--- src/rtl/pong_pkg.sv ---
// Shared constants for the pong score display: 7-segment patterns in {g,f,e,d,c,b,a}
// order and the decoded-digit encoding used on both the driver and capture sides.
package pong_pkg;

  localparam logic [6:0] SEG_0     = 7'b0111111;
  localparam logic [6:0] SEG_1     = 7'b0000110;
  localparam logic [6:0] SEG_2     = 7'b1011011;
  localparam logic [6:0] SEG_3     = 7'b1001111;
  localparam logic [6:0] SEG_4     = 7'b1100110;
  localparam logic [6:0] SEG_5     = 7'b1101101;
  localparam logic [6:0] SEG_6     = 7'b1111101;
  localparam logic [6:0] SEG_7     = 7'b0000111;
  localparam logic [6:0] SEG_8     = 7'b1111111;
  localparam logic [6:0] SEG_9     = 7'b1101111;
  localparam logic [6:0] SEG_DASH  = 7'b1000000;
  localparam logic [6:0] SEG_BLANK = 7'b0000000;

  localparam logic [3:0] DIGIT_DASH = 4'hF;

endpackage

--- src/rtl/seg7_decode.sv ---
// Combinational 7-segment pattern decoder: maps a displayed pattern back to its digit,
// flagging the all-off pattern and anything outside the table.
module seg7_decode
  import pong_pkg::*;
(
  input  logic [6:0] seg_i,
  output logic [3:0] digit_o,
  output logic       is_blank_o,
  output logic       is_invalid_o
);

  always_comb begin
    digit_o      = 4'd0;
    is_blank_o   = 1'b0;
    is_invalid_o = 1'b0;
    case (seg_i)
      SEG_0:     digit_o = 4'd0;
      SEG_1:     digit_o = 4'd1;
      SEG_2:     digit_o = 4'd2;
      SEG_3:     digit_o = 4'd3;
      SEG_4:     digit_o = 4'd4;
      SEG_5:     digit_o = 4'd5;
      SEG_6:     digit_o = 4'd6;
      SEG_7:     digit_o = 4'd7;
      SEG_8:     digit_o = 4'd8;
      SEG_9:     digit_o = 4'd9;
      SEG_DASH:  digit_o = DIGIT_DASH;
      SEG_BLANK: is_blank_o = 1'b1;
      default:   is_invalid_o = 1'b1;
    endcase
  end

endmodule

--- src/rtl/score_capture.sv ---
// Receive side of the multiplexed score display bus: synchronizes {cath,seg}, debounces,
// decodes each accepted pattern into the p1/p2 channel selected by cath, and detects game over.
module score_capture
  import pong_pkg::*;
#(
  parameter int unsigned SYNC_STAGES = 2,
  parameter int unsigned STABLE_CNT  = 3
) (
  input  logic       clk,
  input  logic       reset,
  input  logic [6:0] seg_i,
  input  logic       cath_i,
  output logic [3:0] digit_p1_o,
  output logic [3:0] digit_p2_o,
  output logic       valid_p1_o,
  output logic       valid_p2_o,
  output logic       blank_p1_o,
  output logic       blank_p2_o,
  output logic       update_o,
  output logic       err_o,
  output logic       game_over_o
);

  localparam int unsigned CntW = $clog2(STABLE_CNT + 1);

  logic [7:0]      sync_q [SYNC_STAGES];
  logic [7:0]      s;
  logic [7:0]      s_prev_q;
  logic [CntW-1:0] cnt_q, cnt_d;
  logic            accept;

  logic [3:0] dec_digit;
  logic       dec_blank;
  logic       dec_invalid;

  logic [1:0][3:0] digit_q, digit_d;
  logic [1:0]      valid_q, valid_d;
  logic [1:0]      blank_q, blank_d;
  logic            update_q, update_d;
  logic            err_q, err_d;
  logic            arm_q, arm_d;
  logic            game_over_q, game_over_d;
  logic            ch;

  always_ff @(posedge clk or posedge reset) begin
    if (reset) begin
      for (int i = 0; i < SYNC_STAGES; i++) sync_q[i] <= '0;
      s_prev_q <= '0;
      cnt_q    <= '0;
    end else begin
      sync_q[0] <= {cath_i, seg_i};
      for (int i = 1; i < SYNC_STAGES; i++) sync_q[i] <= sync_q[i-1];
      s_prev_q <= s;
      cnt_q    <= cnt_d;
    end
  end

  assign s  = sync_q[SYNC_STAGES-1];
  assign ch = s[7];

  always_comb begin
    cnt_d = cnt_q;
    if (s != s_prev_q) begin
      cnt_d = '0;
    end else if (cnt_q != CntW'(STABLE_CNT)) begin
      cnt_d = cnt_q + 1'b1;
    end
  end

  // Fires once per stable interval, on the step into saturation.
  assign accept = (s == s_prev_q) && (cnt_q == CntW'(STABLE_CNT - 1));

  seg7_decode u_decode (
    .seg_i        (s[6:0]),
    .digit_o      (dec_digit),
    .is_blank_o   (dec_blank),
    .is_invalid_o (dec_invalid)
  );

  always_comb begin
    digit_d     = digit_q;
    valid_d     = valid_q;
    blank_d     = blank_q;
    err_d       = err_q;
    update_d    = 1'b0;
    game_over_d = game_over_q;
    if (accept) begin
      if (dec_invalid) begin
        err_d = 1'b1;
      end else if (dec_blank) begin
        blank_d[ch] = 1'b1;
      end else begin
        digit_d[ch] = dec_digit;
        valid_d[ch] = 1'b1;
        blank_d[ch] = 1'b0;
        update_d    = (dec_digit != digit_q[ch]);
      end
    end
    // Armed while either held digit is a valid 9; drops once neither is.
    arm_d = (valid_d[0] && (digit_d[0] == 4'd9)) || (valid_d[1] && (digit_d[1] == 4'd9));
    if (!arm_d) begin
      game_over_d = 1'b0;
    end else if (arm_q && accept && dec_blank) begin
      game_over_d = 1'b1;
    end
  end

  always_ff @(posedge clk or posedge reset) begin
    if (reset) begin
      digit_q     <= '0;
      valid_q     <= '0;
      blank_q     <= '0;
      update_q    <= 1'b0;
      err_q       <= 1'b0;
      arm_q       <= 1'b0;
      game_over_q <= 1'b0;
    end else begin
      digit_q     <= digit_d;
      valid_q     <= valid_d;
      blank_q     <= blank_d;
      update_q    <= update_d;
      err_q       <= err_d;
      arm_q       <= arm_d;
      game_over_q <= game_over_d;
    end
  end

  assign digit_p1_o  = digit_q[0];
  assign digit_p2_o  = digit_q[1];
  assign valid_p1_o  = valid_q[0];
  assign valid_p2_o  = valid_q[1];
  assign blank_p1_o  = blank_q[0];
  assign blank_p2_o  = blank_q[1];
  assign update_o    = update_q;
  assign err_o       = err_q;
  assign game_over_o = game_over_q;

endmodule

--- config.mk ---
export PLATFORM = asap7
export DESIGN_NAME = score_capture
export DESIGN_NICKNAME = d
export VERILOG_FILES = /design/src/rtl/pong_pkg.sv /design/src/rtl/seg7_decode.sv /design/src/rtl/score_capture.sv
export SDC_FILE = /design/constraint.sdc
export NUM_CORES = 1
export LEC_CHECK = 0
export BUFFER_PORTS_ARGS = -buffer_cell BUFx2_ASAP7_75t_R
export CORE_MARGIN = 1.2
export CORE_UTILIZATION = 45
export CORNER = TC
export CTS_BUF_LIST = BUFx8_ASAP7_75t_R
export DETAILED_ROUTE_END_ITERATION = 8
export GPL_ROUTABILITY_DRIVEN = 1
export PLACE_DENSITY = 0.77
export SLEW_MARGIN = 20
export SYNTH_ARGS = -nofsm -noshare
export SYNTH_HDL_FRONTEND = slang
export SYNTH_SLANG_ARGS = --single-unit
--- constraint.sdc ---
# times in ps, capacitances in fF
create_clock -name clk -period 480 [get_ports clk]
set_clock_uncertainty 15 [all_clocks]
set_input_delay 72 -clock clk [delete_from_list [all_inputs] [get_ports clk]]
set_output_delay 72 -clock clk [all_outputs]
set_load 2 [all_outputs]
== Word-level counts from Yosys, hierarchy flattened ==
Cells that the tools add are included.
Word-level totals
  flip-flop bits (word level): 42
  output and inout port bits: 15
Cells by class
  add/subtract/negate cells: 1
  magnitude comparators: 2
  eq/ne operators: 19
  muxes and demuxes: 23
  bitwise operators: 5
  reduce and logical (&&, ||, !) cells: 12
Operator list (count)
  7-bit == test (second input constant): 8
  4-bit one-hot mux with 10 select lines: 1
  8-bit 2-to-1 mux: 3
  7-bit by 3-bit == test with 1-bit output (second input constant): 2
  2-bit 2-to-1 mux: 6
  4-bit 2-to-1 mux: 3
  12-bit OR reduction: 1
  8-bit bitwise mux: 1
  4-bit == test (second input constant): 2
  8-bit == test: 1
  8-bit inequality test: 1
  7-bit by 6-bit == test with 1-bit output (second input constant): 1
  7-bit logical NOT: 1
  1-bit 2-to-1 mux: 7
  1-bit logical AND: 6
  4-bit demux with 1-bit select: 1
  4-bit inequality test: 1
  2-bit bitwise OR: 2
  2-bit AND reduction: 2
  2-bit by 1-bit adder with 2-bit output (second input constant): 1
  2-bit AND: 1
  2-bit == test (second input constant): 1
  1-bit by 2-bit < comparator with 1-bit output (second input constant): 1
  2-bit by 1-bit inequality test with 1-bit output (second input constant): 1
  7 further kinds: 7

== Depth between registers and ports, before layout ==
Gate-level depths: netlist of the first run.
  word-level depth: 12
  depth in mapped cells: 9

== Cells and area by module ==
From an unflattened synthesis of the first run, not the netlist that was laid out.
Unflattened totals
  cells, all modules: 198
  area total of the unflattened synthesis: 30.035 um^2
Modules (own cells, without submodules)
  score_capture: times used 1, cells an instance 164, area an instance 26.856 um^2
  seg7_decode: times used 1, cells an instance 34, area an instance 3.178 um^2

== Least setup slack after synthesis of the first run ==
Ideal clock, no wire load.
  path type: reg-to-reg
  from: reg sync_q, in the netlist s[6]
  to: reg game_over_q, in the netlist game_over_o
  library setup time: 27.2 ps
  data arrival time: 318.5 ps
  slack: 119.3 ps
  stages on the path, launching flop included: 9
  period minus slack after synthesis: 360.7 ps
  cells stage by stage: DFFASRHQNx1 BUFx6f OR3x1 AO21x1 AO221x2 OR4x1 OR5x1 AO22x2 AOI22x1
On the way
  cells in the longest elaborated chain, start to end: 10
  elaborated cells on any way between the ends: 33
  those cells by class: eq/ne (15); mux (10); reduce/logical (8)
Ends and longest elaborated chain
  from (decl): line score_capture.sv:26  | logic [7:0] sync_q [SYNC_STAGES];
  7-bit == test / 7-bit by 3-bit == test with 1-bit output (equally long branches): line seg7_decode.sv:16  | case (seg_i)
  4-bit one-hot mux with 10 select lines: line seg7_decode.sv:16
  8-bit bitwise mux: line score_capture.sv:93  | digit_d[ch] = dec_digit;
  8-bit 2-to-1 mux: line score_capture.sv:90  | end else if (dec_blank) begin
  8-bit 2-to-1 mux: line score_capture.sv:88  | if (dec_invalid) begin
  8-bit 2-to-1 mux: line score_capture.sv:87  | if (accept) begin
  4-bit == test: line score_capture.sv:100  | arm_d = (valid_d[0] && (digit_d[0] == 4'd9)) || (valid_d[1] && (digit_d[1] == 4'd9));
  1-bit logical AND: line score_capture.sv:100
  1-bit logical OR: line score_capture.sv:100
  2-bit by 1-bit inequality test with 1-bit output (no source line) / 1-bit 2-to-1 mux (equally long branches)
  to (signal assigned): line score_capture.sv:124  | game_over_q <= game_over_d;
  to (decl): line score_capture.sv:42  | logic game_over_q, game_over_d;
Several ways; a longest one is shown, not always the timed one.
A chain may end at the register's enable or synchronous reset.

== Final worst setup path of the first run ==
Ends and elaborated chain as after synthesis.

==> results of run 1 <==
==> per-stage QoR <==
stage | area [um2] | power [W] | setup slack, ps
after floorplan | 34.38 | 0.00009933 | 119.3
after global placement | 36.93 | 0.0001005 | 94.02
after CTS | 38.08 | 0.0001770 | 91.96
after detailed placement | 36.93 | 0.0001008 | 89.42
after global routing | 38.08 | 0.0001820 | 77.70
final | 38.08 | 0.0001756 | 89.29
==> state kept, by name, indices dropped and copies added (netlist names) <==
| name | flops |
|---|---|
| arm_q | 1 |
| blank_q | 2 |
| cnt_q | 2 |
| digit_p1_o | 4 |
| digit_p2_o | 4 |
| err_o | 1 |
| game_over_o | 1 |
| s | 8 |
| s_prev_q | 8 |
| sync_q | 8 |
| update_o | 1 |
| valid_q | 2 |
==> cell type report <==
| cell class | count | area [um2] | area share, % |
|---|---|---|---|
| sequential | 42 | 15.92 | 41.81 |
| timing repair buffer | 26 | 1.925 | 5.054 |
| tap | 60 | 1.750 | 4.594 |
| multi-input combinational | 122 | 13.88 | 36.45 |
| clock buffer | 6 | 1.050 | 2.757 |
| clock inverter | 2 | 0.1021 | 0.2680 |
| tie | 42 | 1.837 | 4.824 |
| inverter | 36 | 1.618 | 4.250 |
==> cells in the mapped netlist (all sizes together) <==
cell type / n
OA21: 8
OR5: 2
AO221: 2
DFFASRHQN: 42
AOI221: 1
AND4: 8
OAI21: 3
OAI22: 1
NAND3: 1
INV: 36
TIEHI: 1
AOI21: 2
OR4: 8
AND2: 10
AOI22: 1
AND3: 6
AOI211: 1
BUF: 9
OR2: 2
NOR2: 7
AO31: 1
XOR2: 11
OA31: 1
OR3: 7
XNOR2: 10
AO21: 10
AND5: 4
AO22: 1
NAND2: 12
OA211: 2
==> worst paths after layout <==
kind	from	to	slack, ps
worst max-delay path	s[6]$_DFF_PP0_	game_over_o$_DFFE_PP0P_	89
worst min-delay path	seg_i[6]	sync_q[14]$_DFF_PP0_	9
worst max register to register	s[6]$_DFF_PP0_	game_over_o$_DFFE_PP0P_	89
worst min register to register	sync_q[15]$_DFF_PP0_	s[7]$_DFF_PP0_	31
max in group asynchronous	reset	s[5]$_DFF_PP0_	286
min in group asynchronous	reset	blank_q[1]$_DFFE_PP0P_	58
==> worst reg2reg max path, delay by kind of cell (launching register included) <==
kind | cells | stage delay (ps)
AO/OA/AOI/OAI | 4 | 128
buffers and inverters | 1 | 35
flip-flops | 1 | 104
AND/OR/NAND/NOR | 2 | 89
==> routing by layer <==
metal,track usage [%],up-vias,part of all wire (%)
M3,12.87,107,54
M4,1.529,18,6.0
M5,1.961,0,2.6
M7,0,-,0
M2,11.90,1149,37
M1,-,783,-
M6,0,0,0
==> power breakdown <==
part | internal (W) | switching, W
Clock | 0.0000433 | 0.0000331
Combinational | 0.0000104 | 0.0000114
Sequential | 0.0000733 | 0.00000418
Total | 0.000127 | 0.0000486
==> cells by family (layout without fill, tap and decap cells) <==
group,count (synthesis),in the layout,share of synthesized area (%)
other,1,42,0.1342
flip-flops,42,42,48.86
XOR/XNOR,21,21,10.34
AO/OA/AOI/OAI,34,34,12.53
AND/OR/NAND/NOR,67,67,19.73
buffers and inverters,45,70,8.412
==> run_results.csv, run 1 <==
group,metric,value,unit
run_status,status,"complete, no violations",
clock_network,ctsLongestPathBuffers,2,
timing,slew_headroom,33.17,%
worst_setup_path,cp.arrival,404,ps
hold_path,hold_path.class,"in -> reg",
pwr,p_leak,26.20,nW
grt,gr-total-overflow,0,
grt,grt_max_degree,26,
pwr,power.density,4612,nW/um2
yosys,synth_top_area_cell,"DFFASRHQNx1",
worst_setup_path,cp_num_cells,7,
yosys,avgSynthCellArea,0.1552,um2
final_layout,syn_to_final_growth,16.87,%
timing,hold_violations,0,
timing,grt_setup_unrepaired,"no",
clock_network,cts.sinks,42,
clock_network,ctsHoldBuffers,0,
timing,finalCriticalPeriod,390.7,ps
final_layout,nFillCells,362,
yosys,syn_area,32.59,um2
yosys,synth.area.top_cells,"DFFASRHQNx1, XOR2x2, XNOR2x2, INVx1, NAND2x1",
floorplanning,core_area,68.23,um2
timing,worst_slew_pin_slew,213.8,ps
clock_network,cts_root_buf,"BUFx8",
route,wl_m3,291,um
route,route.m4.wl,32,um
floorplanning,die_y,10.91,um
yosys,synth_top_area_share,48.86,%
floorplanning,rows,30,
worst_setup_path,critical_path_class,"reg -> reg",
route,post_drt_wl_per_cell,1.598,um
floorplanning,die_w,10.91,um
yosys,ys_seq_area_share,48.86,%
yosys,yosys_warnings,1,
final_layout,fin_nets,285,
route,wl,537,um
timing,hold_slack,8.866,ps
final_layout,fin_cells,336,
route,avgViaCountPerCell,6.122,
timing,max_freq,2559,MHz
worst_setup_path,crit_slowest_cell,"DFFASRHQNx1",
pwr,vdd_ir_drop_max,1.394,mV
place,gp_congestion,0.5510,
clock_network,clk_pin_slew,17,ps
final_layout,final_cell_mix,"DFFASRHQNx1, TIEHIx1, INVx1",
yosys,synth_seq_cells,42,
clock_network,cts_resized,0,
route,drtAntennaViolNets,0,
place,dp_hpwl,417.4,um
grt,grt_pass1_vias,2033,
worst_setup_path,path_delay_family,"compound AO/OA/AOI/OAI gates",
grt,grt_pass1_wl,933,um
worst_setup_path,crit_path_start_kind,"flip-flop",
route,vias,2057,
yosys,synth_cells,210,
route,dr.pass1.iters,2,
final_layout,fin_util,55.81,%
worst_setup_path,crit_chain,"INVx2, AND5x1, AO221x1, OA31x2, OR4x2, AO22x2, AOI22x1",
timing,slew_viol_final,0,
grt,track_usage,5.861,%
route,drt-m2-wl,198,um
worst_setup_path,r2r_cells,7,
floorplanning,dieArea,119.0,um2
final_layout,diodes,0,
place,port_buffers,24,
clock_network,cts_tree,"done",
worst_setup_path,critPathMaxStageDelay,104,ps
clock_network,cts-buffers-inserted,5,
floorplanning,io_pins,25,
worst_setup_path,required,494,ps
clock_network,clk_latency,48,ps
clock_network,postCtsSetupBuffers,0,
place,dp_cells,328,
route,drc,0,
floorplanning,start_util,47.76,%
worst_setup_path,crit_buf_inv,1,
route,drt_iter0_markers,41,
worst_setup_path,worst_setup_path_end_kind,"flip-flop",
final_layout,drive_gt1_share,32.25,%
run,cap_violations,0,
worst_setup_path,cp_max_fo,12,
clock_network,cts_max_level,2,
hold_path,holdPathStages,1,
timing,setup_viol,0,
timing,fin_setup_tns,0,ps
timing,period_share,81.40,%
yosys,synth_cell_types,37,
Note: power is estimated with default switching activity, not from simulation.
==> run 2: changes to the inputs <==
--- a/config.mk
+++ b/config.mk
@@ -5,6 +5,7 @@
 export SDC_FILE = /design/constraint.sdc
 export NUM_CORES = 1
 export LEC_CHECK = 0
+export ABC_AREA = 1
 export BUFFER_PORTS_ARGS = -buffer_cell BUFx2_ASAP7_75t_R
 export CORE_MARGIN = 1.2
 export CORE_UTILIZATION = 45
==> constraint.sdc (replaced) <==
# times in ps, capacitances in fF
create_clock -name clk -period 410 [get_ports clk]
set_clock_uncertainty 15 [all_clocks]
set_input_delay 61.5 -clock clk [delete_from_list [all_inputs] [get_ports clk]]
set_output_delay 61.5 -clock clk [all_outputs]
set_load 2 [all_outputs]
==> run_results.csv, run 2 <==
group,metric,value,unit
yosys,async_reset_ff_share,100.0,%
timing,finalCriticalPeriod,391.3,ps
final_layout,multi_input_area,15.56,um2
grt,grt_max_degree,43,
clock_network,clk_latency,49,ps
clock_network,ctsLongestPathBuffers,2,
route,drc,0,
yosys,yosys_warnings,1,
route,drt_iter0_markers,38,
route,wl,521,um
floorplanning,io_pins,25,
clock_network,cts-buffers-inserted,5,
yosys,synth.top_cells.by_count,"DFFASRHQNx1, INVx1, NOR2x1",
timing,period_share,95.44,%
route,post_drt_wl_per_cell,1.408,um
clock_network,clk_pin_slew,17,ps
timing,hold_violations,0,
place,dp_cells,354,
route,drt-m2-wl,192,um
clock_network,cts_resized,0,
yosys,synth_top_area_share,46.23,%
yosys,yosysMostFrequentCell,"DFFASRHQNx1",
floorplanning,core_area,72.77,um2
pwr,vdd_ir_drop_max,1.719,mV
timing,worst_slew_pin_slew,121.9,ps
floorplanning,die_w,11.15,um
grt,track_usage,5.555,%
yosys,synth_cell_types,28,
route,highest_layer,"M5",
yosys,synth_cells,227,
final_layout,final_cell_mix,"DFFASRHQNx1, TIEHIx1, INVx1",
timing,slew_headroom,61.90,%
route,wl_m3,274,um
timing,fin_setup_tns,0,ps
final_layout,diodes,0,
yosys,synthFlopType,"DFFASRHQNx1",
place,port_buffers,24,
final_layout,fin_cells,370,
yosys,syn_area,34.44,um2
route,avgViaCountPerCell,5.376,
pwr,p_leak,28.78,nW
final_layout,drive_gt1_share,32.79,%
worst_setup_path,worst_setup_path_end_kind,"flip-flop",
clock_network,cts_tree,"done",
clock_network,cts.sinks,42,
route,vias,1989,
worst_setup_path,crit_path_start_kind,"flip-flop",
grt,grt_pass1_wl,871,um
timing,grt_setup_unrepaired,"no",
final_layout,regArea,15.92,um2
route,drtAntennaViolNets,0,
worst_setup_path,cp_max_fo,6,
floorplanning,die_y,11.15,um
grt,grt_pass1_vias,1942,
yosys,synth.area.top_cells,"DFFASRHQNx1, NOR2x1, INVx1, NAND2x1, XOR2x2",
yosys,ys_seq_area_share,46.23,%
timing,setup_viol,0,
route,route.m4.wl,33,um
floorplanning,start_util,47.33,%
hold_path,hold_path.class,"in -> reg",
final_layout,syn_to_final_growth,20.11,%
floorplanning,rows,31,
clock_network,cts_root_buf,"BUFx8",
yosys,avgSynthCellArea,0.1517,um2
final_layout,nFillCells,382,
timing,slew_viol_final,0,
worst_setup_path,critical_path_class,"reg -> reg",
timing,max_freq,2556,MHz
yosys,synth_seq_cells,42,
route,dr.pass1.iters,3,
worst_setup_path,cp.arrival,407,ps
worst_setup_path,required,425,ps
pwr,power.density,5019,nW/um2
place,dp_hpwl,412.3,um
grt,gr-total-overflow,0,
run_status,status,"complete, no violations",
floorplanning,dieArea,124.3,um2
run,cap_violations,0,
yosys,synth_top_area_cell,"DFFASRHQNx1",
final_layout,fin_nets,318,
clock_network,cts_max_level,2,
place,gp_congestion,0.5687,
run 2: cell count changes after synthesis, moves of 5 or more:
cell | before | now
OR3x1 | 7 | 1
NOR2x1 | 7 | 24
INVx1 | 33 | 39
AND4x1 | 5 | 0
NAND2x2 | 0 | 9
NOR3x1 | 0 | 6
NAND3x1 | 1 | 8
NOR2x2 | 0 | 10
NAND2x1 | 12 | 19
XNOR2x2 | 10 | 2
run 2: kinds of logic after synthesis:
group	after synthesis	synth area share, %
simple gates	95	31.54
flops	42	46.23
buf+inv	51	8.467
compound gates	26	8.044
xor+xnor	12	5.588
other cells	1	0.1270
run 2: metrics by stage:
| step | setup slack [ps] | utilization, % | area [um2] | hold slack (ps) | total power, W |
|---|---|---|---|---|---|
| detailed placement | 15.92 | 54.30 | 39.51 | 32.27 | 0.0001178 |
| floorplan | 26.92 | - | 36.23 | 31.63 | 0.0001155 |
| finish | 18.71 | 56.84 | 41.36 | 14.80 | 0.0002076 |
| global placement | 27.38 | 54.30 | 39.51 | 31.62 | 0.0001173 |
| CTS | 14.13 | 56.54 | 41.14 | 0.1811 | 0.0002086 |
| global route | 1.521 | 56.84 | 41.36 | 13.31 | 0.0002145 |
run 2: area by class of cell:
class / instances / share of cell area, %
multi-input cells: 133 / 37.61
clock inverters: 1 / 0.1762
flip-flops and latches: 42 / 38.49
clock buffers: 6 / 2.538
well taps: 62 / 4.371
inverters: 45 / 5.111
tie cells: 42 / 4.441
repair buffers: 39 / 7.261
run 2: path summary, 6_finish.rpt:
path                                 startpoint                 endpoint  slack [ps]  cells after the start
max                              s[1]$_DFF_PP0_  game_over_o$_DFFE_PP0P_          19                     13
min                                    seg_i[5]     sync_q[13]$_DFF_PP0_          15                      2
max reg2reg                      s[1]$_DFF_PP0_  game_over_o$_DFFE_PP0P_          19                     13
min reg2reg                sync_q[10]$_DFF_PP0_           s[2]$_DFF_PP0_          31                      1
max in group asynchronous                 reset     cnt_q[1]$_DFFE_PP0P_         313                      3
min in group asynchronous                 reset     valid_q[1]$_DFF_PP0_          39                      3
run 2: per-layer routing:
layer,vias to the layer above,global-route usage (%)
M7,-,0
M6,0,0
M5,0,2.220
M4,19,1.754
M3,76,11.70
M2,1098,11.33
M1,796,-
run 2: repair_timing:
action | in CTS | in global routing
hold endpoints to repair | 7 | 1
hold buffers | 7 | 1
setup endpoints to repair | 0 | 1
setup buffers | 0 | 1
run 2: critical path, stage by stage (launching register included):
cell and delay, ps:
DFFASRHQNx1 90, NOR2x2 32, AND2x2 27, NAND2x1 13
NAND2x2 19, INVx1 18, NAND2x1 27, OAI21x1 23
BUFx3 30, NOR3x1 14, NOR2x1 17, NOR2x1 17
NAND3x1 16, AOI21x1 14
run 2: power breakdown:
| group | switching, W | internal, W |
|---|---|---|
| sequential | 0.00000339 | 0.0000858 |
| clock | 0.0000395 | 0.0000507 |
| combinational | 0.0000173 | 0.0000109 |
| total | 0.0000603 | 0.000147 |
